`src/rtl/pipeline_hazard_controller_if.sv`:
```
`default_nettype none
// ============================================================================
//  Module      : pipeline_hazard_controller_if
//  Description : Bundles the hazard inputs, event inputs, pipeline-register
//                controls and status outputs of pipeline_hazard_controller.
//                master = pipeline side driving hazards/events,
//                slave  = the hazard controller itself.
//  Revision    : 1.0 - initial release
// ============================================================================
interface pipeline_hazard_controller_if;
    // Hazard detection inputs
    logic        d_readM_EX;
    logic [1:0]  write_reg_addr_EX;
    logic [1:0]  rs_ID;
    logic [1:0]  rt_ID;
    logic        use_rs_ID;
    logic        use_rt_ID;
    // Event inputs
    logic        mispredict_EX;
    logic        i_mem_busy;
    logic        d_mem_busy;
    logic        is_halted_WB;
    // Pipeline register controls
    logic        stall_IF_ID;
    logic        stall_ID_EX;
    logic        stall_EX_MEM;
    logic        stall_MEM_WB;
    logic        flush_IF_ID;
    logic        flush_ID_EX;
    logic        flush_EX_MEM;
    logic        flush_MEM_WB;
    // Status
    logic        pc_write_en;
    logic        halted;
    logic        mem_timeout;
    logic [15:0] cycle_count;
    logic [15:0] stall_count;
    logic [15:0] flush_count;

    modport master (
        output d_readM_EX, write_reg_addr_EX, rs_ID, rt_ID, use_rs_ID, use_rt_ID,
        output mispredict_EX, i_mem_busy, d_mem_busy, is_halted_WB,
        input  stall_IF_ID, stall_ID_EX, stall_EX_MEM, stall_MEM_WB,
        input  flush_IF_ID, flush_ID_EX, flush_EX_MEM, flush_MEM_WB,
        input  pc_write_en, halted, mem_timeout,
        input  cycle_count, stall_count, flush_count
    );

    modport slave (
        input  d_readM_EX, write_reg_addr_EX, rs_ID, rt_ID, use_rs_ID, use_rt_ID,
        input  mispredict_EX, i_mem_busy, d_mem_busy, is_halted_WB,
        output stall_IF_ID, stall_ID_EX, stall_EX_MEM, stall_MEM_WB,
        output flush_IF_ID, flush_ID_EX, flush_EX_MEM, flush_MEM_WB,
        output pc_write_en, halted, mem_timeout,
        output cycle_count, stall_count, flush_count
    );
endinterface
`default_nettype wire

```
`src/rtl/pipeline_hazard_controller.sv`:
```
`default_nettype none
// ============================================================================
//  Module      : pipeline_hazard_controller
//  Description : Stall/flush controller for a 5-stage pipeline. Three-state
//                FSM (RUN, MEM_WAIT, HALT) with a MEM_WAIT watchdog that
//                raises a sticky mem_timeout. Optional performance counters
//                are built when the macro PERF_COUNTER_EN is defined;
//                otherwise the counter outputs are tied to zero.
//  Revision    : 1.0 - initial release
// ============================================================================
module pipeline_hazard_controller (
    input  wire logic                   clk,
    input  wire logic                   reset,
    pipeline_hazard_controller_if.slave hz
);

    typedef enum logic [1:0] {
        ST_RUN      = 2'd0,
        ST_MEM_WAIT = 2'd1,
        ST_HALT     = 2'd2
    } state_t;

    localparam logic [7:0]  C_WD_MAX  = 8'hFF;
    localparam logic [15:0] C_CNT_MAX = 16'hFFFF;

    state_t     state_q, state_d;
    logic [7:0] wd_q, wd_d;
    logic       mem_timeout_q, mem_timeout_d;

    logic       w_load_use;
    logic [7:0] w_wd_inc;
    logic       w_run_eval;
    logic       w_stall_if_id, w_stall_id_ex, w_stall_ex_mem, w_stall_mem_wb;
    logic       w_flush_if_id, w_flush_id_ex, w_flush_ex_mem, w_flush_mem_wb;
    logic       w_pc_write_en;

    // Load-use: EX load whose destination is a source the ID instruction really reads
    assign w_load_use = hz.d_readM_EX &
                        ((hz.use_rs_ID & (hz.rs_ID == hz.write_reg_addr_EX)) |
                         (hz.use_rt_ID & (hz.rt_ID == hz.write_reg_addr_EX)));

    // Watchdog saturates so the sticky flag cannot be missed on wrap
    assign w_wd_inc = (wd_q == C_WD_MAX) ? C_WD_MAX : (wd_q + 8'd1);

    // Next-state and stall/flush decode; reset overrides outputs to a free-running pipe
    always_comb begin
        state_d        = state_q;
        wd_d           = wd_q;
        mem_timeout_d  = mem_timeout_q;
        w_run_eval     = 1'b0;
        w_stall_if_id  = 1'b0;
        w_stall_id_ex  = 1'b0;
        w_stall_ex_mem = 1'b0;
        w_stall_mem_wb = 1'b0;
        w_flush_if_id  = 1'b0;
        w_flush_id_ex  = 1'b0;
        w_flush_ex_mem = 1'b0;
        w_flush_mem_wb = 1'b0;
        w_pc_write_en  = 1'b1;

        case (state_q)
            ST_HALT: begin
                w_stall_if_id  = 1'b1;
                w_stall_id_ex  = 1'b1;
                w_stall_ex_mem = 1'b1;
                w_stall_mem_wb = 1'b1;
                w_pc_write_en  = 1'b0;
            end
            ST_MEM_WAIT: begin
                if (hz.d_mem_busy) begin
                    w_stall_if_id  = 1'b1;
                    w_stall_id_ex  = 1'b1;
                    w_stall_ex_mem = 1'b1;
                    w_flush_mem_wb = 1'b1;
                    w_pc_write_en  = 1'b0;
                    wd_d           = w_wd_inc;
                    if (w_wd_inc == C_WD_MAX) begin
                        mem_timeout_d = 1'b1;
                    end
                end else begin
                    // Memory done: this cycle is decoded exactly like RUN
                    w_run_eval = 1'b1;
                end
            end
            default: begin
                w_run_eval = 1'b1;
            end
        endcase

        if (w_run_eval) begin
            state_d = ST_RUN;
            if (hz.is_halted_WB) begin
                w_stall_if_id  = 1'b1;
                w_stall_id_ex  = 1'b1;
                w_stall_ex_mem = 1'b1;
                w_stall_mem_wb = 1'b1;
                w_pc_write_en  = 1'b0;
                state_d        = ST_HALT;
            end else if (hz.d_mem_busy) begin
                w_stall_if_id  = 1'b1;
                w_stall_id_ex  = 1'b1;
                w_stall_ex_mem = 1'b1;
                w_flush_mem_wb = 1'b1;
                w_pc_write_en  = 1'b0;
                wd_d           = 8'd0;
                state_d        = ST_MEM_WAIT;
            end else if (hz.mispredict_EX) begin
                // Wrong-path instructions in IF and ID are discarded; PC takes the fix-up target
                w_flush_if_id  = 1'b1;
                w_flush_id_ex  = 1'b1;
                w_pc_write_en  = 1'b1;
            end else if (w_load_use) begin
                // Hold the consumer in ID and send a bubble into EX
                w_stall_if_id  = 1'b1;
                w_flush_id_ex  = 1'b1;
                w_pc_write_en  = 1'b0;
            end else if (hz.i_mem_busy) begin
                // Fetch not ready: bubble into ID, older instructions keep moving
                w_flush_if_id  = 1'b1;
                w_pc_write_en  = 1'b0;
            end
        end

        if (reset) begin
            w_stall_if_id  = 1'b0;
            w_stall_id_ex  = 1'b0;
            w_stall_ex_mem = 1'b0;
            w_stall_mem_wb = 1'b0;
            w_flush_if_id  = 1'b0;
            w_flush_id_ex  = 1'b0;
            w_flush_ex_mem = 1'b0;
            w_flush_mem_wb = 1'b0;
            w_pc_write_en  = 1'b1;
        end
    end

    // FSM state, watchdog and sticky timeout registers
    always_ff @(posedge clk or posedge reset) begin
        if (reset) begin
            state_q       <= ST_RUN;
            wd_q          <= 8'd0;
            mem_timeout_q <= 1'b0;
        end else begin
            state_q       <= state_d;
            wd_q          <= wd_d;
            mem_timeout_q <= mem_timeout_d;
        end
    end

    assign hz.stall_IF_ID  = w_stall_if_id;
    assign hz.stall_ID_EX  = w_stall_id_ex;
    assign hz.stall_EX_MEM = w_stall_ex_mem;
    assign hz.stall_MEM_WB = w_stall_mem_wb;
    assign hz.flush_IF_ID  = w_flush_if_id;
    assign hz.flush_ID_EX  = w_flush_id_ex;
    assign hz.flush_EX_MEM = w_flush_ex_mem;
    assign hz.flush_MEM_WB = w_flush_mem_wb;
    assign hz.pc_write_en  = w_pc_write_en;
    assign hz.halted       = (state_q == ST_HALT);
    assign hz.mem_timeout  = mem_timeout_q;

`ifdef PERF_COUNTER_EN
    logic [15:0] cycle_count_q, cycle_count_d;
    logic [15:0] stall_count_q, stall_count_d;
    logic [15:0] flush_count_q, flush_count_d;

    // Saturating performance counter updates
    always_comb begin
        cycle_count_d = cycle_count_q;
        stall_count_d = stall_count_q;
        flush_count_d = flush_count_q;
        if (cycle_count_q != C_CNT_MAX) begin
            cycle_count_d = cycle_count_q + 16'd1;
        end
        if (!w_pc_write_en && (state_q != ST_HALT) && (stall_count_q != C_CNT_MAX)) begin
            stall_count_d = stall_count_q + 16'd1;
        end
        if ((w_flush_if_id || w_flush_id_ex) && (flush_count_q != C_CNT_MAX)) begin
            flush_count_d = flush_count_q + 16'd1;
        end
    end

    // Performance counter registers
    always_ff @(posedge clk or posedge reset) begin
        if (reset) begin
            cycle_count_q <= 16'd0;
            stall_count_q <= 16'd0;
            flush_count_q <= 16'd0;
        end else begin
            cycle_count_q <= cycle_count_d;
            stall_count_q <= stall_count_d;
            flush_count_q <= flush_count_d;
        end
    end

    assign hz.cycle_count = cycle_count_q;
    assign hz.stall_count = stall_count_q;
    assign hz.flush_count = flush_count_q;
`else
    assign hz.cycle_count = 16'd0;
    assign hz.stall_count = 16'd0;
    assign hz.flush_count = 16'd0;
`endif

endmodule
`default_nettype wire

```
`src/flat_wrapper.sv`:
```
// flat-port wrapper written by rule: the top's interface ports become plain ports
module pipeline_hazard_controller_flat 
  (clk, reset, hz_d_readM_EX, hz_write_reg_addr_EX, hz_rs_ID, hz_rt_ID, hz_use_rs_ID, hz_use_rt_ID, hz_mispredict_EX, hz_i_mem_busy, hz_d_mem_busy, hz_is_halted_WB, hz_stall_IF_ID, hz_stall_ID_EX, hz_stall_EX_MEM, hz_stall_MEM_WB, hz_flush_IF_ID, hz_flush_ID_EX, hz_flush_EX_MEM, hz_flush_MEM_WB, hz_pc_write_en, hz_halted, hz_mem_timeout, hz_cycle_count, hz_stall_count, hz_flush_count);
  pipeline_hazard_controller_if hz_i ();
  input  wire logic clk;
  input  wire logic reset;
  input wire logic [$bits(hz_i.d_readM_EX)-1:0] hz_d_readM_EX;
  input wire logic [$bits(hz_i.write_reg_addr_EX)-1:0] hz_write_reg_addr_EX;
  input wire logic [$bits(hz_i.rs_ID)-1:0] hz_rs_ID;
  input wire logic [$bits(hz_i.rt_ID)-1:0] hz_rt_ID;
  input wire logic [$bits(hz_i.use_rs_ID)-1:0] hz_use_rs_ID;
  input wire logic [$bits(hz_i.use_rt_ID)-1:0] hz_use_rt_ID;
  input wire logic [$bits(hz_i.mispredict_EX)-1:0] hz_mispredict_EX;
  input wire logic [$bits(hz_i.i_mem_busy)-1:0] hz_i_mem_busy;
  input wire logic [$bits(hz_i.d_mem_busy)-1:0] hz_d_mem_busy;
  input wire logic [$bits(hz_i.is_halted_WB)-1:0] hz_is_halted_WB;
  output wire logic [$bits(hz_i.stall_IF_ID)-1:0] hz_stall_IF_ID;
  output wire logic [$bits(hz_i.stall_ID_EX)-1:0] hz_stall_ID_EX;
  output wire logic [$bits(hz_i.stall_EX_MEM)-1:0] hz_stall_EX_MEM;
  output wire logic [$bits(hz_i.stall_MEM_WB)-1:0] hz_stall_MEM_WB;
  output wire logic [$bits(hz_i.flush_IF_ID)-1:0] hz_flush_IF_ID;
  output wire logic [$bits(hz_i.flush_ID_EX)-1:0] hz_flush_ID_EX;
  output wire logic [$bits(hz_i.flush_EX_MEM)-1:0] hz_flush_EX_MEM;
  output wire logic [$bits(hz_i.flush_MEM_WB)-1:0] hz_flush_MEM_WB;
  output wire logic [$bits(hz_i.pc_write_en)-1:0] hz_pc_write_en;
  output wire logic [$bits(hz_i.halted)-1:0] hz_halted;
  output wire logic [$bits(hz_i.mem_timeout)-1:0] hz_mem_timeout;
  output wire logic [$bits(hz_i.cycle_count)-1:0] hz_cycle_count;
  output wire logic [$bits(hz_i.stall_count)-1:0] hz_stall_count;
  output wire logic [$bits(hz_i.flush_count)-1:0] hz_flush_count;
  assign hz_i.d_readM_EX = hz_d_readM_EX;
  assign hz_i.write_reg_addr_EX = hz_write_reg_addr_EX;
  assign hz_i.rs_ID = hz_rs_ID;
  assign hz_i.rt_ID = hz_rt_ID;
  assign hz_i.use_rs_ID = hz_use_rs_ID;
  assign hz_i.use_rt_ID = hz_use_rt_ID;
  assign hz_i.mispredict_EX = hz_mispredict_EX;
  assign hz_i.i_mem_busy = hz_i_mem_busy;
  assign hz_i.d_mem_busy = hz_d_mem_busy;
  assign hz_i.is_halted_WB = hz_is_halted_WB;
  assign hz_stall_IF_ID = hz_i.stall_IF_ID;
  assign hz_stall_ID_EX = hz_i.stall_ID_EX;
  assign hz_stall_EX_MEM = hz_i.stall_EX_MEM;
  assign hz_stall_MEM_WB = hz_i.stall_MEM_WB;
  assign hz_flush_IF_ID = hz_i.flush_IF_ID;
  assign hz_flush_ID_EX = hz_i.flush_ID_EX;
  assign hz_flush_EX_MEM = hz_i.flush_EX_MEM;
  assign hz_flush_MEM_WB = hz_i.flush_MEM_WB;
  assign hz_pc_write_en = hz_i.pc_write_en;
  assign hz_halted = hz_i.halted;
  assign hz_mem_timeout = hz_i.mem_timeout;
  assign hz_cycle_count = hz_i.cycle_count;
  assign hz_stall_count = hz_i.stall_count;
  assign hz_flush_count = hz_i.flush_count;
  pipeline_hazard_controller u_core (.clk(clk), .reset(reset), .hz(hz_i));
endmodule
```
`config.mk`:
```
export PLATFORM = ihp-sg13g2
export DESIGN_NAME = pipeline_hazard_controller_flat
export DESIGN_NICKNAME = d
export VERILOG_FILES = /design/src/rtl/pipeline_hazard_controller_if.sv /design/src/rtl/pipeline_hazard_controller.sv /design/src/flat_wrapper.sv
export SDC_FILE = /design/constraint.sdc
export NUM_CORES = 1
export LEC_CHECK = 0
export BUFFER_PORTS_ARGS = -buffer_cell sg13g2_buf_4
export CAP_MARGIN = 20
export CORE_MARGIN = 20
export CORE_UTILIZATION = 44
export DETAILED_ROUTE_END_ITERATION = 16
export PLACE_DENSITY = 0.8
export SLEW_MARGIN = 20
export SYNTH_ARGS = -nofsm -noshare
export SYNTH_HDL_FRONTEND = slang
export SYNTH_SLANG_ARGS = --single-unit
```
`constraint.sdc`:
```
create_clock -name clk -period 1.2 [get_ports clk]
set_clock_uncertainty 0.1 [all_clocks]
set_input_delay 0.24 -clock clk [delete_from_list [all_inputs] [get_ports clk]]
set_output_delay 0.24 -clock clk [all_outputs]
set_load 0.02 [all_outputs]
```
# Word-level counts from Yosys, hierarchy flattened
# Cells that the tools add are included.
# classes
addsub	1
n_eq_ne	6
n_mux	51
bitwise_logic	4
n_reduce_logical	1
# ops
op	count
$mux 8	6
$mux 1	42
$eq 8x8->1 const B	2
$add 8x1->8 const B	1
$eq 2x2->1	2
$pmux 1 s2	2
$and 1x1->1	3
$reduce_and 3->1	1
$eq 2x1->1 const B	1
$eq 2x2->1 const B	1
$mux 2	1
$or 1x1->1	1
# word_totals
ff_bits	11
in_bits	15
wordCells	66

# Depth between registers and ports, before layout
# Gate-level depths: netlist of the first run.
# logic_depth
word_depth	10
ltp_mapped	5
depth_no_buf	4

# Worst setup path before layout of the first run
# OpenSTA, ideal clock, no wires.
# synth_path
path_kind	reg2out
start	reg u_core.state_q[1]
end	out hz_stall_IF_ID
t_arrival_ns	0.867
t_required_ns	0.860
path_slack_ns	-0.007
stages_incl_launch_ff	5
path_buffers	0
path_cell_list	dfrbpq_1 nor2b_2 nor3_1 nor2_1 a21o_1
# synth_via
elab_chain_cells	8
elab_cells_between_ends	10
# synth_lines
element	line	source
start, declared	pipeline_hazard_controller.sv:26	state_t state_q, state_d;
start signal, assigned	pipeline_hazard_controller.sv:144	state_q <= state_d;
$eq 2x2->1 (*)	--	
named net hz_halted	flat_wrapper.sv:26	output wire logic [$bits(hz_i.halted)-1:0] hz_halted;
$pmux 1 s2	pipeline_hazard_controller.sv:61	case (state_q)
$mux 1	pipeline_hazard_controller.sv:112	end else if (w_load_use) begin
$mux 1	pipeline_hazard_controller.sv:107	end else if (hz.mispredict_EX) begin
$mux 1	pipeline_hazard_controller.sv:99	end else if (hz.d_mem_busy) begin
$mux 1	pipeline_hazard_controller.sv:92	if (hz.is_halted_WB) begin
$mux 1 (*)	pipeline_hazard_controller.sv:90	if (w_run_eval) begin
$mux 1 (*)	pipeline_hazard_controller.sv:124	if (reset) begin
end, declared	flat_wrapper.sv:17	output wire logic [$bits(hz_i.stall_IF_ID)-1:0] hz_stall_IF_ID;
# Mark *: on every way through the listed nets, which the timed path passes. The rest lies on a longest branch.

# Worst setup path after layout of the first run
# layout_path
start	in hz_rt_ID[0]
end	out hz_pc_write_en
# layout_via
elab_chain_cells	10
# layout_lines
element	line	source
start, declared	flat_wrapper.sv:10	input wire logic [$bits(hz_i.rt_ID)-1:0] hz_rt_ID;
$eq 2x2->1	pipeline_hazard_controller.sv:40	(hz.use_rt_ID & (hz.rt_ID == hz.write_reg_addr_EX)));
$and 1x1->1	pipeline_hazard_controller.sv:40	
$or 1x1->1	pipeline_hazard_controller.sv:39	((hz.use_rs_ID & (hz.rs_ID == hz.write_reg_addr_EX)) |
$and 1x1->1	pipeline_hazard_controller.sv:38	assign w_load_use = hz.d_readM_EX &
$mux 1	pipeline_hazard_controller.sv:112	
$mux 1	pipeline_hazard_controller.sv:107	
$mux 1	pipeline_hazard_controller.sv:99	
$mux 1	pipeline_hazard_controller.sv:92	
$mux 1	pipeline_hazard_controller.sv:90	
$mux 1	pipeline_hazard_controller.sv:124	
end, declared	flat_wrapper.sv:25	output wire logic [$bits(hz_i.pc_write_en)-1:0] hz_pc_write_en;
# No other way between the ends.

==> key figures, run 1 <==
Run status
  • Result of the run: finished, violations left
  • Violated checks: negative setup slack

Detailed routing
  • DR vias/cell: 5.07
  • DR iter-0 viols: 121
  • TritonRoute pass-1 iters: 4
  • Vias: 1004
  • DR DRC count: 0
  • Post-route ant nets: 0
  • Total wire length: 4.98 mm
  • DR WL/cell: 25.1 um

Final layout
  • Area grow syn2layout: 37.7%
  • Sequential Area: 543 sq um
  • Area of the multi-input gates: 804 sq um
  • Fin nets: 214
  • Ratio of cells with drive above 1 in the final layout: 0.227
  • Antenna Cells: 0
  • Fillcell total: 186
  • Layout Utilization: 0.677

Setup path
  • Critical path origin: hz_rt_ID[0]
  • Critical Path AT: 1.03 ns
  • Crit Path Class: primary input to primary output
  • Worst Setup Start Kind: primary input
  • Reg2reg start: u_core.wd_q[3]$_DFF_PP0_
  • Crit-path max FO: 3
  • CP Capture Type: primary output
  • Reg2Reg Setup Slack: 0.09 ns
  • WP data required: 0.86 ns

STA
  • Final min period: 1.37 ns
  • Max Clock Freq: 732 MHz
  • PnR worst setup slack: -0.166 ns
  • Max-fanout violation count: 0
  • Crit share post-route: 1.14
  • Hold Slack: 0.204 ns
  • Least-Margin Pin Slew: 0.204 ns
  • Rel. slew slack: 0.918
  • Slew Viols, Final: 0
  • Final hold violation count: 0
  • Setup Viol. Count Final: 5
  • RSZ-0062 raised after global routing: true

Synthesis
  • Synth Cell Area: 0.00174 sq mm
  • Most frequent cells after synthesis: buf_1, inv_1, o21ai_1, nor2_1, nor3_1
  • Dominant cell type by area after synthesis: dfrbpq_1
  • Area share of the largest cell type after synthesis: 0.310
  • Gate Count Post-Synth: 156
  • Cell with the most instances after synthesis: buf_1
  • Top post-synthesis cells by area: dfrbpq_1, buf_1, o21ai_1
  • Synth Flop Type: dfrbpq_1
  • Yosys cell types: 24
  • Synthesized flop and latch total: 11
  • Synth warn: 1
  • Syn_area_per_cell: 11.2 sq um
  • Seq/Total Area, Yosys: 0.310

Floorplan
  • Die height: 103 um
  • Die Wd: 103 um
  • Initial Util: 0.492
  • Tap cells: 0
  • Row cnt: 15
  • IO Count: 74
  • Core Footprint: 0.00354 sq mm
  • Die ar.: 0.0106 sq mm

Clock network
  • Root Driver: buf_2
  • Clock transition at path regs: 0.06 ns
  • Worst skew pair latency: 0.17 ns
  • Clock sink count: 11
  • Clk buf depth: 2
  • Num CTS Buffers: 3
  • Hold buffers post-CTS: 0
  • H-tree depth: 1
  • CTS tree: done

Place
  • Pre-CTS WS: -0.138 ns
  • Final HPWL DP: 4.00 mm
  • IO Port Bufs: 24
  • GPL Wtd Cong: 0.570

Job
  • Max-Cap Viols: 0

Pwr
  • Leakage: 85.2 nW
  • Max VDD drop: 2.13 mV
  • Pwr dens: 381 mW/mm^2

Global route
  • First-pass GRT wire length: 7.40 mm
  • Routing usage on Metal2: 0.180
  • Vias in the first global route: 1004
  • Metal4 GRT Util: 0.00364
  • Metal3 Resource Use GR: 0.0899
  • GRT Util Overall: 0.0653
  • Total grt overflow: 0
  • Gr busiest metal: Metal2
  • Pin count of the biggest net entering global routing: 9
  • Initial antenna violation count: 0

Hold path
  • Hold crit path type: primary input to flop
  • Hold Startpoint: hz_is_halted_WB
-- registers in the layout (all words and copies together), names as in the netlist --
| signal | flops |
|---|---|
| u_core.state_q | 2 |
| u_core.hz.mem_timeout | 1 |
| u_core.wd_q | 8 |
-- cells by family after synthesis --
family / after synthesis / share of synthesized area
compound gates: 22 / 0.118
other cells: 1 / 0.00417
buf+inv: 66 / 0.263
flops: 11 / 0.310
xor+xnor: 2 / 0.0167
simple gates: 54 / 0.289
-- routing by layer --
metal / up-vias / wire (um)
Metal1: 510 / -
Metal2: 454 / 2770
Metal3: 40 / 1980
Metal4: 0 / 236
Metal5: - / 0
-- timing repair --
action | 4_1_cts | 5_1_grt
pin swaps | 6 | 7
resized for setup | 15 | 4
setup buffers | 1 | 4
endpoints found under the setup margin | 6 | 13
-- final timing paths --
kind	endpoint	depth (start not counted)
worst min-delay path	u_core.state_q[1]$_DFFE_PP0P_	3
worst min register to register	u_core.wd_q[5]$_DFF_PP0_	2
max in group asynchronous	u_core.hz.mem_timeout$_DFFE_PP0P_	5
worst max register to register	u_core.wd_q[1]$_DFF_PP0_	5
worst max-delay path	hz_pc_write_en	6
min in group asynchronous	u_core.wd_q[7]$_DFF_PP0_	4
-- worst max-delay path, cell delays in order --
cell and delay, ns:
buf_4 0.07, xor2_1 0.14, nor3_1 0.08, or4_1 0.24, o21ai_1 0.12, buf_4 0.13
-- layout make-up --
cell class	instances	share of cell area
clock buffers	3	0.0114
clock inverters	1	0.00227
inverters	15	0.0363
multi-input cells	78	0.335
flip-flops and latches	11	0.226
tie cells	49	0.148
repair buffers	41	0.240
-- cell usage in the layout, fill, tap and decap left out, types with 3 or more instances in the layout --
cell type and instances:
a21oi_1 6, buf_1 13, buf_2 5, buf_4 19, buf_8 6, dfrbpq_1 9
inv_1 15, nand2_1 7, nand3_1 3, nor2_1 11, nor3_1 10, nor3_2 4
nor4_2 4, o21ai_1 13, or2_1 3, tielo 49
-- power breakdown --
group / switching, mW / internal (mW)
clock: 0.0785 / 0.0525
sequential: 0.0257 / 0.542
combinational: 0.142 / 0.0728
-- per-stage QoR --
step | total power, mW | cells | setup TNS [ns] | cell area [sq um]
5_1_grt | 0.950 | 198 | -1.10 | 2400
6_report | 0.914 | 198 | -0.629 | 2400
3_5_place_dp | 0.758 | 190 | -0.468 | 2180
3_3_place_gp | 0.751 | 190 | -0.405 | 2180
2_1_floorplan | 0.722 | 204 | 0 | 2090
4_1_cts | 0.901 | 195 | -0.489 | 2350
Power figures use the tool's default switching activity.
==> run 2: changes to the inputs <==
--- a/config.mk
+++ b/config.mk
@@ -5,7 +5,7 @@
 export SDC_FILE = /design/constraint.sdc
 export NUM_CORES = 1
 export LEC_CHECK = 0
-export BUFFER_PORTS_ARGS = -buffer_cell sg13g2_buf_4
+export BUFFER_PORTS_ARGS = -buffer_cell sg13g2_buf_2
 export CAP_MARGIN = 20
 export CORE_MARGIN = 20
 export CORE_UTILIZATION = 44
==> run 2 against run 1 <==
The flow still finishes with violations (negative setup slack). Cell count up 4.0%. Die area unchanged. Global-route usage down 0.068 points. Via count up 0.70%. Flip-flop and latch count unchanged. Clock-buffer cell count unchanged. Sequential share of layout area up 0.82 points. Critical endpoint unchanged. Largest cell class unchanged. Largest power group unchanged.
==> key figures, run 2 (synthesized netlist as in run 1, its figures left out) <==
STA
  • Hold Slack: 0.213 ns
  • Final TNS setup: -0.605 ns
  • RSZ-0062 raised after global routing: true
  • PnR worst setup slack: -0.163 ns
  • Setup Viol. Count Final: 5
  • Least-Margin Pin Slew: 0.187 ns
  • Crit share post-route: 1.14
  • Final hold violation count: 0
  • Slew Viols, Final: 0
  • Max-fanout violation count: 0
  • Final min period: 1.36 ns
  • Rel. slew slack: 0.925
  • Max Clock Freq: 733 MHz

Detailed routing
  • Total wire length: 4.90 mm
  • Vias: 1011
  • DR vias/cell: 4.91
  • Post-route ant nets: 0
  • DR DRC count: 0
  • DR WL/cell: 23.8 um
  • DR iter-0 viols: 65
  • TritonRoute pass-1 iters: 4

Pwr
  • Pwr dens: 389 mW/mm^2
  • Leakage: 84.9 nW
  • Max VDD drop: 4.00 mV
  • Tot Pwr: 900 uW

Global route
  • GRT Util Overall: 0.0646
  • Initial antenna violation count: 0
  • Vias in the first global route: 987
  • First-pass GRT wire length: 7.26 mm
  • Total grt overflow: 0
  • Pin count of the biggest net entering global routing: 9

Setup path
  • CP peak stage delay: 0.22 ns
  • Worst Setup Start Kind: primary input
  • Crit-path max FO: 3
  • Crit Path Class: primary input to primary output
  • Critical path origin: hz_write_reg_addr_EX[0]
  • Reg2reg start: u_core.wd_q[2]$_DFF_PP0_
  • CP Capture Type: primary output
  • WP data required: 0.86 ns
  • Crit path cell chain: buf_16, xor2_1, buf_1, nor4_2, or4_1, o21ai_1, buf_2
  • R2R Path End: u_core.wd_q[7]$_DFF_PP0_
  • Reg2reg path depth: 6
  • Slowest-stage cell, CP: or4_1
  • Reg2Reg Setup Slack: 0.07 ns
  • Critical Path AT: 1.02 ns

Final layout
  • Fin cells: 206
  • Ratio of cells with drive above 1 in the final layout: 0.248
  • Commonest non-fill, non-tap cell in the layout: tielo
  • Antenna Cells: 0
  • Final instance area: 0.00231 sq mm
  • Largest register FFs: 8
  • Fin nets: 222
  • Largest Register: u_core.wd_q
  • Layout Utilization: 0.654
  • Area grow syn2layout: 33.0%
  • Most frequent cells in the layout: tielo, buf_2, buf_1, inv_1, o21ai_1

Place
  • Placed cell count: 197
  • GPL Wtd Cong: 0.576
  • Pre-CTS WS: -0.162 ns
  • IO Port Bufs: 24
  • Final HPWL DP: 4.07 mm
  • DP Area: 0.00209 sq mm

Run status
  • Violated checks: negative setup slack
  • Result of the run: finished, violations left

Floorplan
  • Core Footprint: 0.00354 sq mm
  • Initial Util: 0.492
  • Die ar.: 0.0106 sq mm
  • Tap cells: 0
  • Die Wd: 103 um
  • Row cnt: 15
  • Die height: 103 um
  • IO Count: 74

Clock network
  • Worst skew pair latency: 0.17 ns
  • Num CTS Buffers: 3
  • Clk buf depth: 2
  • Hold buffers post-CTS: 0
  • CTS tree: done
  • Clock transition at path regs: 0.06 ns
  • H-tree depth: 1
  • Root Driver: buf_2
  • Clock sink count: 11

Hold path
  • Hold path cells: 2
  • Hold Startpoint: u_core.wd_q[7]$_DFF_PP0_
  • Sink of the worst hold path: u_core.wd_q[7]$_DFF_PP0_
  • Hold crit path type: flop to flop

Job
  • Max-Cap Viols: 0
==> run 2: cell count changes in the layout (fill, tap and decap cells not counted), sizes merged <==
| cell | previous run | this run |
|---|---|---|
| buf | 44 | 52 |
==> run 2: final cells by class <==
cell class,instances,area [sq um]
Tie cell,49,356
Multi-Input combinational cell,78,818
Clock inverter,1,5.44
Clock buffer,3,27.2
Inverter,15,87.1
Fill cell,200,1220
Sequential cell,11,543
Timing Repair Buffer,49,477
==> run 2: what timing repair did <==
action	in CTS	in global routing
setup buffers	2	4
setup endpoints to repair	6	10
pin swaps	8	3
resized for setup	11	11
endpoints found under the hold margin	0	0
==> run 2: worst max path at each step <==
stage,end,slack [ns]
after floorplan,hz_flush_IF_ID,0.01
after global routing,hz_pc_write_en,-0.24
after detailed placement,hz_pc_write_en,-0.16
final,hz_pc_write_en,-0.16
after CTS,hz_pc_write_en,-0.15
after global placement,hz_stall_IF_ID,-0.09
==> run 2: routing by layer <==
layer / vias up / track usage / routed length (um)
Metal1: 528 / - / -
Metal2: 438 / 0.175 / 2600
Metal3: 45 / 0.0878 / 1940
Metal4: 0 / 0.00773 / 357
Metal5: - / 0 / 0
==> run 2: worst max-delay path: cells and delay by family <==
kind	cells	cell delay, ns
xor gates and xnor gates	1	0.12
buffers and inverters	3	0.29
and+or+nand+nor	2	0.26
AOI/OAI and AO/OA	1	0.11
==> run 2: power by group <==
group | total, mW | switching, mW | internal, mW
combinational | 0.203 | 0.143 | 0.0600
clock | 0.127 | 0.0741 | 0.0524
sequential | 0.570 | 0.0274 | 0.543
==> run 3: changes to the inputs <==
--- a/config.mk
+++ b/config.mk
@@ -8,9 +8,10 @@
 export BUFFER_PORTS_ARGS = -buffer_cell sg13g2_buf_2
 export CAP_MARGIN = 20
 export CORE_MARGIN = 20
-export CORE_UTILIZATION = 44
+export CORE_UTILIZATION = 40
 export DETAILED_ROUTE_END_ITERATION = 16
-export PLACE_DENSITY = 0.8
+export PLACE_DENSITY = 0.74
+export SKIP_LAST_GASP = 1
 export SLEW_MARGIN = 20
 export SYNTH_ARGS = -nofsm -noshare
 export SYNTH_HDL_FRONTEND = slang
==> run 3 against run 2 <==
The flow still finishes with violations (negative setup slack). Non-clock buffer count up 5. Core utilization fell by 6.5 points. Worst setup slack gained 0.029 ns. Worst hold slack gained 0.0028 ns. Clock power hardly changed. Global-route usage down 0.86 points. Critical path depth is 1 lower. Critical path type unchanged. Critical endpoint is now hz_stall_IF_ID. Highest routed layer is now Metal5.
==> key figures, run 3 (synthesized netlist as in run 1, its figures left out) <==
Setup path
  • Reg2Reg Setup Slack: 0.10 ns
  • Crit Path Class: primary input to primary output
  • CP peak stage delay: 0.24 ns
  • Reg2reg start: u_core.wd_q[2]$_DFF_PP0_
  • CP Capture Type: primary output
  • R2R Path End: u_core.wd_q[2]$_DFF_PP0_
  • WP data required: 0.86 ns
  • Crit-path max FO: 3
  • Crit path cell chain: buf_2, xor2_1, nor4_1, or4_1, a21o_1, buf_8
  • Crit-path leading delay family: simple AND/OR/NAND/NOR gates
  • Worst Setup Start Kind: primary input
  • Critical Path AT: 0.99 ns
  • Buf/Inv on CP: 2
  • Slowest-stage cell, CP: or4_1
  • Reg2reg path depth: 4

Clock network
  • CTS tree: done
  • Clk buf depth: 2
  • Num CTS Buffers: 3
  • Worst skew pair latency: 0.17 ns
  • Clock sink count: 11
  • H-tree depth: 1
  • Clock transition at path regs: 0.06 ns
  • Hold buffers post-CTS: 0
  • Root Driver: buf_2

STA
  • Final TNS setup: -0.724 ns
  • Slew Viols, Final: 0
  • Max Clock Freq: 749 MHz
  • Rel. slew slack: 0.909
  • Least-Margin Pin Slew: 0.228 ns
  • Final hold violation count: 0
  • Crit share post-route: 1.11
  • Final min period: 1.33 ns
  • Setup Viol. Count Final: 7
  • Max-fanout violation count: 0
  • RSZ-0062 raised after global routing: true
  • PnR worst setup slack: -0.135 ns

Detailed routing
  • Post-route ant nets: 0
  • Total wire length: 4.65 mm
  • DR vias/cell: 4.75
  • DR WL/cell: 22.1 um
  • DR DRC count: 0
  • Vias: 1003
  • TritonRoute pass-1 iters: 4
  • DR iter-0 viols: 89

Pwr
  • Pwr dens: 385 mW/mm^2
  • Leakage: 112 nW
  • Tot Pwr: 900 uW
  • Pint: 659 uW
  • Sw frac: 0.268
  • Max VDD drop: 3.14 mV
  • Net load switching power: 241 uW
  • Comb power frac: 0.226
  • Sequential power share: 0.631
  • Power share of the clock group: 0.143

Final layout
  • Area grow syn2layout: 34.5%
  • Most frequent cells in the layout: tielo, buf_1, buf_2, inv_1, o21ai_1
  • Commonest non-fill, non-tap cell in the layout: tielo
  • Layout Utilization: 0.589
  • Largest Register: u_core.wd_q
  • Antenna Cells: 0
  • Fin nets: 227
  • Largest register FFs: 8
  • Ratio of cells with drive above 1 in the final layout: 0.209
  • Final instance area: 0.00234 sq mm

Hold path
  • Hold crit path type: flop to flop
  • Hold Startpoint: u_core.hz.mem_timeout$_DFFE_PP0P_
  • Sink of the worst hold path: u_core.hz.mem_timeout$_DFFE_PP0P_
  • Hold path cells: 1

Floorplan
  • Die ar.: 0.0112 sq mm
  • Initial Util: 0.438
  • Row cnt: 16
  • Tap cells: 0
  • Die Wd: 106 um
  • Die height: 106 um
  • Core Footprint: 0.00398 sq mm
  • IO Count: 74

Place
  • IO Port Bufs: 24
  • Final HPWL DP: 3.79 mm
  • GPL Wtd Cong: 0.586
  • DP Area: 0.00210 sq mm

Global route
  • Metal3 Resource Use GR: 0.0803
  • Total grt overflow: 0
  • Routing usage on Metal2: 0.148
  • Metal4 GRT Util: 0.00530
  • Initial antenna violation count: 0
  • First-pass GRT wire length: 6.69 mm
  • Vias in the first global route: 991
  • Pin count of the biggest net entering global routing: 8
  • Gr busiest metal: Metal2
  • GRT Util Overall: 0.0560

Run status
  • Violated checks: negative setup slack
  • Result of the run: finished, violations left

Job
  • Max-Cap Viols: 0
-- run 3: cell count changes in the layout (fill, tap and decap cells not counted), sizes merged --
cell,previous run,this run
buf,52,57
-- run 3: worst max path at each step --
stage | start | to | slack [ns] | depth (start not counted)
floorplan | hz_write_reg_addr_EX[0] | hz_flush_IF_ID | 0.01 | 4
global placement | hz_write_reg_addr_EX[0] | hz_stall_IF_ID | -0.1 | 6
detailed placement | hz_write_reg_addr_EX[0] | hz_flush_IF_ID | -0.13 | 6
CTS | hz_write_reg_addr_EX[0] | hz_flush_IF_ID | -0.12 | 7
global route | u_core.state_q[1]$_DFFE_PP0P_ | hz_halted | -0.21 | 7
finish | hz_rs_ID[0] | hz_stall_IF_ID | -0.13 | 6
-- run 3: power by group through the flow --
stage	registers (mW)	clock network (mW)	logic, mW
floorplan	0.569	0	0.153
global placement	0.575	0	0.168
detailed placement	0.576	0	0.173
CTS	0.568	0.133	0.187
global route	0.570	0.153	0.224
finish	0.569	0.129	0.203
-- run 3: layer usage --
layer	wire, um	share of wire	vias up
Metal5	11	0.0024	-
Metal4	254	0.055	2
Metal2	2600	0.56	429
Metal3	1790	0.38	34
Metal1	-	-	538
-- run 3: through the flow --
step                      hold WS (ns)  cells  worst slack, ns
after CTS                        0.222    203           -0.124
after global routing             0.234    211           -0.210
after floorplan                  0.172    204           0.0148
after global placement           0.188    199          -0.0989
final                            0.216    211           -0.135
after detailed placement         0.200    199           -0.125
-- run 3: area by class of cell --
class | count | area (sq um)
clock buffer | 3 | 27.2
clock inverter | 1 | 5.44
fill | 228 | 1640
inverter | 15 | 87.1
multi-input combinational | 78 | 804
sequential | 11 | 541
tie | 49 | 356
timing repair buffer | 54 | 521
-- run 3: repair_timing --
action / in CTS / in global routing
setup buffers: 0 / 10
resized for setup: 9 / 7
pin swaps: 1 / 1
endpoints found under the setup margin: 6 / 8
